### src/rtl/uart_rx.sv
// UART receiver: 1 start, 8 data (LSB first), odd parity, 1+ stop bits.
// Good bytes are written to the RX FIFO; dropped bytes raise a one-cycle error pulse.
module uart_rx #(
    parameter int DIV         = 1,
    parameter int SYNC_STAGES = 2
) (
    input  logic       clk,
    input  logic       rst,
    input  logic       rx_i,
    input  logic       full_i,
    output logic       we_o,
    output logic [7:0] data_o,
    output logic       parity_err_o,
    output logic       frame_err_o,
    output logic       overrun_o,
    output logic       busy_o
);

    localparam int          HALF     = DIV / 2;
    localparam logic [15:0] CNT_LAST = 16'(DIV - 1);
    localparam logic [15:0] CNT_HALF = 16'(HALF);

    typedef enum logic [2:0] {
        IDLE,
        START,
        DATA,
        PARITY,
        STOP,
        WAIT_HIGH
    } state_t;

    logic [SYNC_STAGES-1:0] sync_q;
    logic                   rx_s;
    logic                   sample;
    state_t                 state;
    logic [15:0]            cnt;
    logic [2:0]             bit_idx;
    logic [7:0]             shreg;
    logic                   par_ok;

    // Synchroniser resets to the idle-high line level so reset release never looks like a start bit.
    always_ff @(posedge clk or posedge rst) begin
        if (rst) begin
            sync_q <= '1;
        end else begin
            sync_q <= {sync_q[SYNC_STAGES-2:0], rx_i};
        end
    end

    assign rx_s   = sync_q[SYNC_STAGES-1];
    assign sample = (cnt == CNT_LAST);

    always_ff @(posedge clk or posedge rst) begin
        if (rst) begin
            state        <= IDLE;
            cnt          <= '0;
            bit_idx      <= '0;
            shreg        <= '0;
            par_ok       <= 1'b0;
            we_o         <= 1'b0;
            data_o       <= '0;
            parity_err_o <= 1'b0;
            frame_err_o  <= 1'b0;
            overrun_o    <= 1'b0;
            busy_o       <= 1'b0;
        end else begin
            // NOTE: pulses default low each cycle, so any branch that sets one yields exactly one clock.
            we_o         <= 1'b0;
            parity_err_o <= 1'b0;
            frame_err_o  <= 1'b0;
            overrun_o    <= 1'b0;

            case (state)
                IDLE: begin
                    if (!rx_s) begin
                        busy_o <= 1'b1;
                        if (HALF == 0) begin
                            state   <= DATA;
                            cnt     <= '0;
                            bit_idx <= '0;
                        end else begin
                            state <= START;
                            cnt   <= 16'd1;
                        end
                    end
                end

                START: begin
                    if (cnt == CNT_HALF) begin
                        cnt <= '0;
                        if (!rx_s) begin
                            state   <= DATA;
                            bit_idx <= '0;
                        end else begin
                            state  <= IDLE;
                            busy_o <= 1'b0;
                        end
                    end else begin
                        cnt <= cnt + 16'd1;
                    end
                end

                DATA: begin
                    if (sample) begin
                        shreg[bit_idx] <= rx_s;
                        cnt            <= '0;
                        if (bit_idx == 3'd7) begin
                            state <= PARITY;
                        end else begin
                            bit_idx <= bit_idx + 3'd1;
                        end
                    end else begin
                        cnt <= cnt + 16'd1;
                    end
                end

                PARITY: begin
                    if (sample) begin
                        par_ok <= ^{shreg, rx_s};
                        state  <= STOP;
                        cnt    <= '0;
                    end else begin
                        cnt <= cnt + 16'd1;
                    end
                end

                STOP: begin
                    if (sample) begin
                        cnt <= '0;
                        if (!rx_s) begin
                            frame_err_o <= 1'b1;
                            state       <= WAIT_HIGH;
                        end else begin
                            state  <= IDLE;
                            busy_o <= 1'b0;
                            if (!par_ok) begin
                                parity_err_o <= 1'b1;
                            end else if (full_i) begin
                                overrun_o <= 1'b1;
                            end else begin
                                we_o   <= 1'b1;
                                data_o <= shreg;
                            end
                        end
                    end else begin
                        cnt <= cnt + 16'd1;
                    end
                end

                // A break holds the line low; wait for it to recover before hunting for a start bit.
                WAIT_HIGH: begin
                    if (rx_s) begin
                        state  <= IDLE;
                        busy_o <= 1'b0;
                    end
                end

                default: begin
                    state  <= IDLE;
                    busy_o <= 1'b0;
                    cnt    <= '0;
                end
            endcase
        end
    end

endmodule
### config.mk
export PLATFORM = asap7
export DESIGN_NAME = uart_rx
export DESIGN_NICKNAME = d
export VERILOG_FILES = /design/src/rtl/uart_rx.sv
export SDC_FILE = /design/constraint.sdc
export NUM_CORES = 1
export LEC_CHECK = 0
export BUFFER_PORTS_ARGS = -buffer_cell BUFx2_ASAP7_75t_R
export CAP_MARGIN = 20
export CORE_UTILIZATION = 57
export CORNER = WC
export CTS_CLUSTER_DIAMETER = 10
export DETAILED_ROUTE_END_ITERATION = 6
export PLACE_DENSITY = 0.73
export SLEW_MARGIN = 10
export SYNTH_ARGS = -nofsm -noshare
export SYNTH_HDL_FRONTEND = slang
export SYNTH_SLANG_ARGS = --single-unit
export TNS_END_PERCENT = 100
### constraint.sdc
# times in ps, capacitances in fF
create_clock -name clk -period 662 [get_ports clk]
set_input_delay 66.2 -clock clk [delete_from_list [all_inputs] [get_ports clk]]
set_output_delay 66.2 -clock clk [all_outputs]
set_load 0.5 [all_outputs]
==> flow_metrics.py, run 1 <==
metrics = {
    "run_status": {
        "status": "completed",
    },
    "cts": {
        "clkSinkCount": 46,
        "cts_tree": "done",
        "clock_path_buffers": 2,
        "clk_pin_slew_ps": 64,
        "cts_htree_levels": 2,
        "cts_buffers": 5,
        "insertion_delay_ps": 83,
        "cts_root_buf": "BUFx2",
    },
    "timing": {
        "worst-slew-pin-transition_ps": 194,
        "rsz0062_at_grt": "no",
        "skew_ps": 8.72,
        "fin_ws_ps": 162,
        "fin_crit_ps": 500,
        "maxSlewHeadroom_pct": 39.4,
        "finalCritPeriodShare_pct": 75.5,
        "setup_viol": 0,
        "report.final.slew_viol_count": 0,
        "setup_tns_ps": 0,
        "hold_viol": 0,
        "fmax_mhz": 2000,
    },
    "placement": {
        "preCtsSetupSlack_ps": 167,
        "placed_cells": 357,
        "dp_hpwl_um": 413,
        "gp_congestion": 0.541,
        "place_area_um2": 39.9,
        "numPortBuffers": 16,
    },
    "power": {
        "p_sw_share_pct": 35.8,
        "p_clk_share_pct": 12.4,
        "p_int_mw": 0.161,
        "max-vdd-ir-drop_mv": 1.80,
        "switchingPower_mw": 0.0901,
        "p_leak_nw": 388,
        "pwr_density_cell_nw_per_um2": 6170,
        "comb_power_share_pct": 49.8,
        "pwr-share-seq_pct": 37.8,
    },
    "setup_path": {
        "rrSetupSlack_ps": 162,
        "reg2reg_to": "data_o[3]",
        "worst_ep_arrival_time_ps": 556,
        "required_ps": 718,
        "startpoint_type": "flip-flop",
        "cp_max_fo": 15,
        "r2r_start": "cnt[11]",
        "crit_path_end_kind": "flip-flop",
        "path_class": "reg2reg",
        "reg2reg_depth": 6,
    },
    "global_routing": {
        "grt_max_degree": 29,
        "grt_pass1_vias": 2112,
        "track_usage_pct": 7.12,
        "grt_overflow_total": 0,
        "grt_pass1_wl_um": 926,
    },
    "finish": {
        "diodes": 0,
        "fin_cells": 368,
        "fin_area_um2": 40.8,
        "final_util_pct": 65.7,
        "area_delta_synth_final_pct": 12.6,
        "nets": 313,
        "final_layout_size_suffix_gt1_share_pct": 28.7,
    },
    "floorplanning": {
        "dieWidth_um": 9.97,
        "core_um2": 62.2,
        "fp-row-count": 29,
        "die_y_um": 9.97,
        "die_area_um2": 99.4,
        "initial_utilization_pct": 58.3,
        "pin_count": 17,
    },
    "routing": {
        "dr_wl_m4_um": 48,
        "drtPass1Iterations": 3,
        "first_iter_violations": 41,
        "wl_per_cell_um": 1.46,
        "wl_m2_um": 224,
        "vias": 2253,
        "m3_length_um": 257,
        "wirelength_um": 538,
        "via_per_inst": 6.12,
        "ant_nets": 0,
        "drc": 0,
    },
    "yosys": {
        "synth_cells": 246,
        "synth_most_common_cell": "DFFASRHQNx1",
        "synthArstFlopShare_pct": 100,
        "syn_area_um2": 36.2,
        "yosys-top-cells-area": "DFFASRHQNx1 (48%), NAND2x1 (6.0%), OA21x2 (5.4%)",
        "dominantRegCellSynth": "DFFASRHQNx1",
        "ys_types": 34,
        "ys_seq_area_share_pct": 48.1,
        "yosys_warnings": 1,
        "synth_commonest_cells": "DFFASRHQNx1 (46), INVx1 (32), NAND2x1 (25), AND3x1 (20), OA21x2 (19)",
        "avgSynthCellArea_um2": 0.147,
        "ys_seq_elements": 46,
        "netlist.area_leader.share_pct": 48.1,
        "yosysTopAreaCell": "DFFASRHQNx1",
    },
    "flow_run": {
        "maxCapViolCount": 0,
    },
    "hold_path": {
        "hold_class": "in2async",
    },
}
## timing repair
action / 4_1_cts / 5_1_grt
endpoints found under the setup margin: 0 / 0
hold endpoints to repair: 1 / 1
setup buffers: 0 / 0
hold buffers: 2 / 1
resized for setup: 0 / 0
## per-layer routing
metal	track usage (%)	part of all wire, %	vias up
M7	0	0	-
M6	0	0	0
M5	1.67	1.5	0
M4	2.38	8.9	9
M3	14.0	48	94
M2	16.7	42	1251
M1	-	-	899
## worst max path at each step
stage	start	end	slack, ps	cells past startpoint
floorplan	cnt[3]	cnt[12]	201	6
global placement	state[2]	cnt[11]	174	6
detailed placement	state[2]	cnt[12]	167	6
CTS	cnt[11]	data_o[3]	161	6
global route	cnt[11]	data_o[3]	144	6
finish	cnt[11]	data_o[3]	162	6
## state kept, by name, summed over array words and instances, names as in the netlist
name,count
bit_idx,3
parity_err_o,1
overrun_o,1
frame_err_o,1
cnt,16
we_o,1
shreg,8
sync_q,2
par_ok,1
busy_o,1
data_o,8
state,3
## worst max-delay path: stages, from the launching register on
cell and delay (ps):
DFFASRHQNx1 129, AND4x1 63, AND4x1 53, NAND2x1 20, OR4x1 124, AND2x2 63
AOI21x1 18
## placed cells by master (no fill, tap or decap), drive strengths merged
master      n
INV        36
AO32        2
NAND2      25
AOI21       1
BUF        28
DFFASRHQN  46
AO21        9
AO33        1
OR5         3
AND3       21
OA21       19
OR4         6
NAND3       1
XOR2        4
OR2         5
AND4        8
AO22        1
TIEHI      46
OAI21      10
NOR2        4
OA211       3
OR3        12
XNOR2      10
AND2        9
## power by group through the flow
stage | clock, mW | sequential, mW | combinational [mW]
final | 0.0313 | 0.0951 | 0.125
after CTS | 0.0320 | 0.0951 | 0.126
after global placement | 0 | 0.0966 | 0.124
after detailed placement | 0 | 0.0968 | 0.125
after floorplan | 0 | 0.0920 | 0.116
after global routing | 0.0339 | 0.0966 | 0.132
## per-stage QoR
step | total power, mW | hold slack, ps
2_1_floorplan | 0.208 | 47.3
3_3_place_gp | 0.221 | 68.4
3_5_place_dp | 0.222 | 69.4
4_1_cts | 0.253 | 0.266
5_1_grt | 0.263 | 15.2
6_report | 0.252 | 19.2
## cell type report
type	instances	area, um^2
fillers	369	21.3
flip-flops and latches	46	17.4
multi-input cells	154	15.8
tie cells	46	2.01
well taps	58	1.69
repair buffers	22	1.60
inverters	34	1.57
clock buffers	6	0.539
clock inverters	2	0.146
## logic make-up (layout without fill, tap and decap cells)
| group | Yosys count | in the layout | synth area share [%] |
|---|---|---|---|
| AND/OR/NAND/NOR | 94 | 94 | 24.0 |
| AO/OA/AOI/OAI | 46 | 46 | 13.4 |
| flip-flops | 46 | 46 | 48.1 |
| buffers and inverters | 45 | 64 | 8.13 |
| XOR/XNOR | 14 | 14 | 6.20 |
| other | 1 | 46 | 0.121 |
Note: power is estimated with default switching activity, not from simulation.
==> inputs of run 2 (changes only) <==
Clock period 662 ps to 510 ps, I/O delays scaled along.
==> run 2 against run 1 <==
Combinational power up 35%. Sequential power grew 26%. Clock-buffer cell count rose by 1. Worst setup slack worse by 140 ps. Flip-flop and latch count did not move. Cell area rose by 2.1%.
==> flow_metrics.py, run 2 (synthesis gave the netlist of run 1 again) <==
metrics = {
    "power": {
        "max-vdd-ir-drop_mv": 2.14,
        "p_leak_nw": 405,
        "pwr_density_cell_nw_per_um2": 7820,
    },
    "routing": {
        "first_iter_violations": 62,
        "wl_per_cell_um": 1.48,
        "wirelength_um": 565,
        "drtPass1Iterations": 3,
        "drc": 0,
        "dr_wl_m4_um": 53,
        "m3_length_um": 285,
        "wl_m2_um": 217,
        "ant_nets": 0,
        "vias": 2370,
        "via_per_inst": 6.22,
    },
    "finish": {
        "fin_cells": 381,
        "top_regs": "cnt: 16 flops, data_o: 8 flops, shreg: 8 flops",
        "nets": 326,
        "largest_reg_flops": 16,
        "final_layout_size_suffix_gt1_share_pct": 31.6,
        "fin_area_um2": 41.7,
        "fill_cells": 336,
        "mostFrequentLayoutCells": "DFFASRHQNx1 (46), TIEHIx1 (46), BUFx2 (41)",
        "diodes": 0,
        "area_delta_synth_final_pct": 15.0,
        "largest_register": "cnt",
    },
    "cts": {
        "cts_htree_levels": 2,
        "clkSinkCount": 46,
        "cts_root_buf": "BUFx2",
        "cts_tree": "done",
        "cts_setup_buffers": 0,
        "clk_pin_slew_ps": 62,
        "insertion_delay_ps": 82,
        "cts_buffers": 5,
        "clock_path_buffers": 2,
    },
    "global_routing": {
        "use_m3_pct": 14.7,
        "busiest_layer": "M2",
        "grt_pass1_vias": 2154,
        "grt_pass1_wl_um": 966,
        "track_usage_pct": 7.38,
        "grt_use_m4_pct": 2.67,
        "grt_overflow_total": 0,
        "grt_max_degree": 25,
        "m2_usage_pct": 17.2,
    },
    "placement": {
        "place_area_um2": 40.8,
        "placed_cells": 369,
        "gp_congestion": 0.539,
        "numPortBuffers": 16,
        "dp_hpwl_um": 426,
    },
    "timing": {
        "rsz0062_at_grt": "no",
        "fmax_mhz": 2070,
        "maxSlewHeadroom_pct": 49.9,
        "fin_crit_ps": 484,
        "setup_viol": 0,
        "hold_viol": 0,
        "setup_tns_ps": 0,
        "finalCritPeriodShare_pct": 94.9,
        "skew_ps": 8.86,
        "worst-slew-pin-transition_ps": 160,
        "report.final.slew_viol_count": 0,
    },
    "setup_path": {
        "path_class": "reg2reg",
        "cp_common_cell": "OR4x1",
        "startpoint_type": "flip-flop",
        "crit_path_end_kind": "flip-flop",
        "required_ps": 567,
        "path_cells": "OR3x1 -> OR4x1 -> OR4x1 -> XOR2x2 -> AND2x2",
        "worst_ep_arrival_time_ps": 541,
        "critical_path.max_stage_delay_ps": 124,
        "crit_path_top_delay_cell": "DFFASRHQNx1",
        "path_delay_family": "simple AND/OR/NAND/NOR gates",
        "cp_num_buf_inv": 0,
        "cp_max_fo": 7,
    },
    "floorplanning": {
        "fp-row-count": 29,
        "core_um2": 62.2,
        "die_area_um2": 99.4,
        "dieWidth_um": 9.97,
        "initial_utilization_pct": 58.3,
        "pin_count": 17,
        "die_y_um": 9.97,
    },
    "hold_path": {
        "hold_class": "in2reg",
    },
    "flow_run": {
        "maxCapViolCount": 0,
    },
    "run_status": {
        "status": "completed",
    },
}
==> run 2: changes by cell type in the layout (fill, tap and decap cells not counted), sizes merged <==
cell / previous run / this run
BUF: 28 / 42
INV: 36 / 35
==> run 2: worst paths after layout <==
kind,start,endpoint,slack [ps],cells after the start
worst max-delay path,cnt[4],cnt[11],26,5
worst min-delay path,rx_i,sync_q[0],12,3
worst max register to register,cnt[4],cnt[11],26,5
worst min register to register,sync_q[0],sync_q[1],69,1
max in group asynchronous,rst,cnt[10],344,4
min in group asynchronous,rst,data_o[3],20,3
==> run 2: tightest hold or removal path, cell delays in order <==
cell	delay (ps)
BUFx2	23
BUFx2	26
BUFx2	27
==> run 2: timing repair <==
item                                    CTS  global route
endpoints found under the setup margin    0             0
endpoints found under the hold margin    21             0
resized for setup                         0             0
hold buffers                              4             0
==> run 2: layout make-up <==
| type | count | area (um^2) | share of cell area, % |
|---|---|---|---|
| timing repair buffer | 35 | 2.57 | 6.16 |
| sequential | 46 | 17.4 | 41.8 |
| tap | 58 | 1.69 | 4.06 |
| inverter | 34 | 1.57 | 3.78 |
| tie | 46 | 2.01 | 4.83 |
| multi-input combinational | 154 | 15.8 | 37.9 |
| clock inverter | 1 | 0.0729 | 0.175 |
| clock buffer | 7 | 0.510 | 1.22 |
==> run 2: power by group <==
group / switching, mW / total (mW) / internal [mW]
clock network: 0.0253 / 0.0369 / 0.0115
logic: 0.0720 / 0.169 / 0.0963
registers: 0.0202 / 0.120 / 0.100
total: 0.118 / 0.326 / 0.208
==> run 2: through the flow <==
step / setup slack, ps / utilization, % / power (mW) / hold WS, ps
CTS: 28.2 / 67.0 / 0.326 / 10.1
detailed placement: 38.5 / 65.6 / 0.290 / 58.1
global route: 18.5 / 67.0 / 0.339 / 5.83
global placement: 45.0 / 65.6 / 0.289 / 57.8
finish: 25.8 / 67.0 / 0.326 / 12.2
floorplan: 49.2 / - / 0.270 / 32.1
==> run 2: metal layers <==
layer | part of all wire [%] | vias up
M7 | 0 | -
M3 | 50 | 108
M1 | - | 925
M6 | 0 | 0
M2 | 38 | 1329
M4 | 9.4 | 8
M5 | 1.2 | 0
==> inputs of run 3 (changes only) <==
--- a/config.mk
+++ b/config.mk
@@ -10,5 +10,5 @@
 export CORE_UTILIZATION = 57
 export CORNER = WC
-export CTS_CLUSTER_DIAMETER = 10
+export CTS_CLUSTER_DIAMETER = 40
 export DETAILED_ROUTE_END_ITERATION = 6
 export PLACE_DENSITY = 0.73
==> constraint.sdc (replaced) <==
# times in ps, capacitances in fF
create_clock -name clk -period 510 [get_ports clk]
set_input_delay 102 -clock clk [delete_from_list [all_inputs] [get_ports clk]]
set_output_delay 102 -clock clk [all_outputs]
set_load 0.5 [all_outputs]
==> run 3 against run 2 <==
Wire length is 1.6% lower. Flip-flop and latch count unchanged. Cell area up 0.25%. Sequential share of layout area shrank 0.10 points. Via count down 2.3%. Register-to-register slack lost 9 ps. Cell count is 0.52% lower. Largest power group unchanged. Critical endpoint unchanged. Worst setup slack got worse by 9.0 ps. Non-clock buffer count shrank 2. Critical path depth unchanged.
==> flow_metrics.py, run 3 (synthesis gave the netlist of run 1 again) <==
metrics = {
    "run_status": {
        "status": "completed",
    },
    "routing": {
        "wl_m2_um": 222,
        "m3_length_um": 271,
        "via_per_inst": 6.11,
        "wl_per_cell_um": 1.47,
        "dr_wl_m4_um": 56,
        "first_iter_violations": 73,
        "wirelength_um": 556,
        "drc": 0,
        "ant_nets": 0,
        "drtPass1Iterations": 3,
        "vias": 2316,
    },
    "global_routing": {
        "m2_usage_pct": 17.4,
        "grt_use_m4_pct": 2.30,
        "grt_overflow_total": 0,
        "use_m3_pct": 14.7,
        "grt_pass1_vias": 2195,
        "grt_pass1_wl_um": 953,
        "track_usage_pct": 7.30,
        "grt_max_degree": 18,
        "busiest_layer": "M2",
    },
    "timing": {
        "setup_viol": 0,
        "fmax_mhz": 2030,
        "setup_tns_ps": 0,
        "hold_viol": 0,
        "worst-slew-pin-transition_ps": 145,
        "report.final.slew_viol_count": 0,
        "skew_ps": 9.13,
        "finalCritPeriodShare_pct": 96.7,
        "whs_ps": 29.2,
        "rsz0062_at_grt": "no",
        "maxSlewHeadroom_pct": 54.6,
        "fin_ws_ps": 16.7,
        "fin_crit_ps": 493,
    },
    "setup_path": {
        "cp_num_buf_inv": 0,
        "path_delay_family": "simple AND/OR/NAND/NOR gates",
        "reg2reg_to": "cnt[11]",
        "reg2reg_depth": 5,
        "worst_ep_arrival_time_ps": 551,
        "path_cells": "OR3x1 -> OR4x1 -> OR4x1 -> XOR2x2 -> AND2x2",
        "rrSetupSlack_ps": 17,
        "r2r_start": "cnt[3]",
        "crit_path_end_kind": "flip-flop",
        "startpoint_type": "flip-flop",
        "critical_path.max_stage_delay_ps": 130,
        "path_class": "reg2reg",
        "critPathCapture": "cnt[11]",
        "cp-startpoint": "cnt[3]",
        "cp_common_cell": "OR4x1",
        "required_ps": 567,
        "cp.depth": 5,
        "cp_max_fo": 7,
        "crit_path_top_delay_cell": "DFFASRHQNx1",
    },
    "floorplanning": {
        "initial_utilization_pct": 58.3,
        "dieWidth_um": 9.97,
        "die_area_um2": 99.4,
        "core_um2": 62.2,
        "pin_count": 17,
        "die_y_um": 9.97,
        "fp-row-count": 29,
    },
    "finish": {
        "top_regs": "cnt: 16 flops, data_o: 8 flops, shreg: 8 flops",
        "largest_reg_flops": 16,
        "multi_input_comb_area_um2": 15.8,
        "diodes": 0,
        "seqCellArea_um2": 17.4,
        "mostFrequentLayoutCells": "DFFASRHQNx1 (46), TIEHIx1 (46), BUFx2 (38)",
        "final_layout_size_suffix_gt1_share_pct": 31.2,
        "fill_cells": 370,
        "largest_register": "cnt",
        "nets": 324,
        "area_delta_synth_final_pct": 15.3,
        "fin_area_um2": 41.8,
    },
    "power": {
        "p_leak_nw": 409,
        "max-vdd-ir-drop_mv": 2.21,
        "pwr_density_cell_nw_per_um2": 8060,
    },
    "cts": {
        "cts_buffers": 5,
        "clk_pin_slew_ps": 65,
        "cts_htree_levels": 2,
        "cts_root_buf": "BUFx2",
        "cts_tree": "done",
        "clock_path_buffers": 2,
        "clkSinkCount": 46,
        "insertion_delay_ps": 82,
    },
    "placement": {
        "place_area_um2": 40.9,
        "numPortBuffers": 16,
        "dp_hpwl_um": 425,
        "preCtsSetupSlack_ps": 29.0,
        "gp_congestion": 0.519,
    },
    "hold_path": {
        "hold_class": "in2async",
    },
    "flow_run": {
        "maxCapViolCount": 0,
    },
}
run 3: cell count changes in the layout (fill, tap and decap cells not counted):
cell and change:
BUFx3 -1, BUFx10 +2, BUFx2 -3
run 3: what timing repair did:
action,CTS,global route
hold buffers,0,1
setup buffers,0,0
gates resized for setup,0,0
hold endpoints to repair,0,1
run 3: power breakdown:
part	switching [mW]	internal (mW)	total (mW)
clock network	0.0260	0.0215	0.0475
registers	0.0199	0.100	0.120
logic	0.0726	0.0962	0.169
run 3: area by class of cell:
class / count / area share [%]
multi-input combinational: 154 / 37.8
timing repair buffer: 33 / 5.76
clock buffer: 7 / 1.85
sequential: 46 / 41.7
tie: 46 / 4.82
tap: 58 / 4.05
inverter: 34 / 3.77
clock inverter: 1 / 0.175
run 3: worst min-delay path by stage:
stage / from / end / slack, ps / cells after the start
final: rst / data_o[3] / 29 / 2
after global routing: rst / data_o[3] / 27 / 2
after CTS: rx_i / sync_q[0] / 5 / 1
after detailed placement: sync_q[0] / sync_q[1] / 70 / 1
after global placement: sync_q[0] / sync_q[1] / 68 / 1
after floorplan: sync_q[0] / sync_q[1] / 67 / 1
run 3: metrics by stage:
stage / std cells / total power, mW / util [%]
2_1_floorplan: 291 / 0.270 / -
3_3_place_gp: 370 / 0.289 / 65.7
3_5_place_dp: 370 / 0.291 / 65.7
4_1_cts: 378 / 0.338 / 67.1
5_1_grt: 379 / 0.351 / 67.2
6_report: 379 / 0.337 / 67.2
run 3: layer usage:
layer,up-vias,part of all wire [%]
M3,111,49
M4,7,10
M5,0,0.90
M6,0,0
M2,1277,40
M7,-,0
M1,921,-
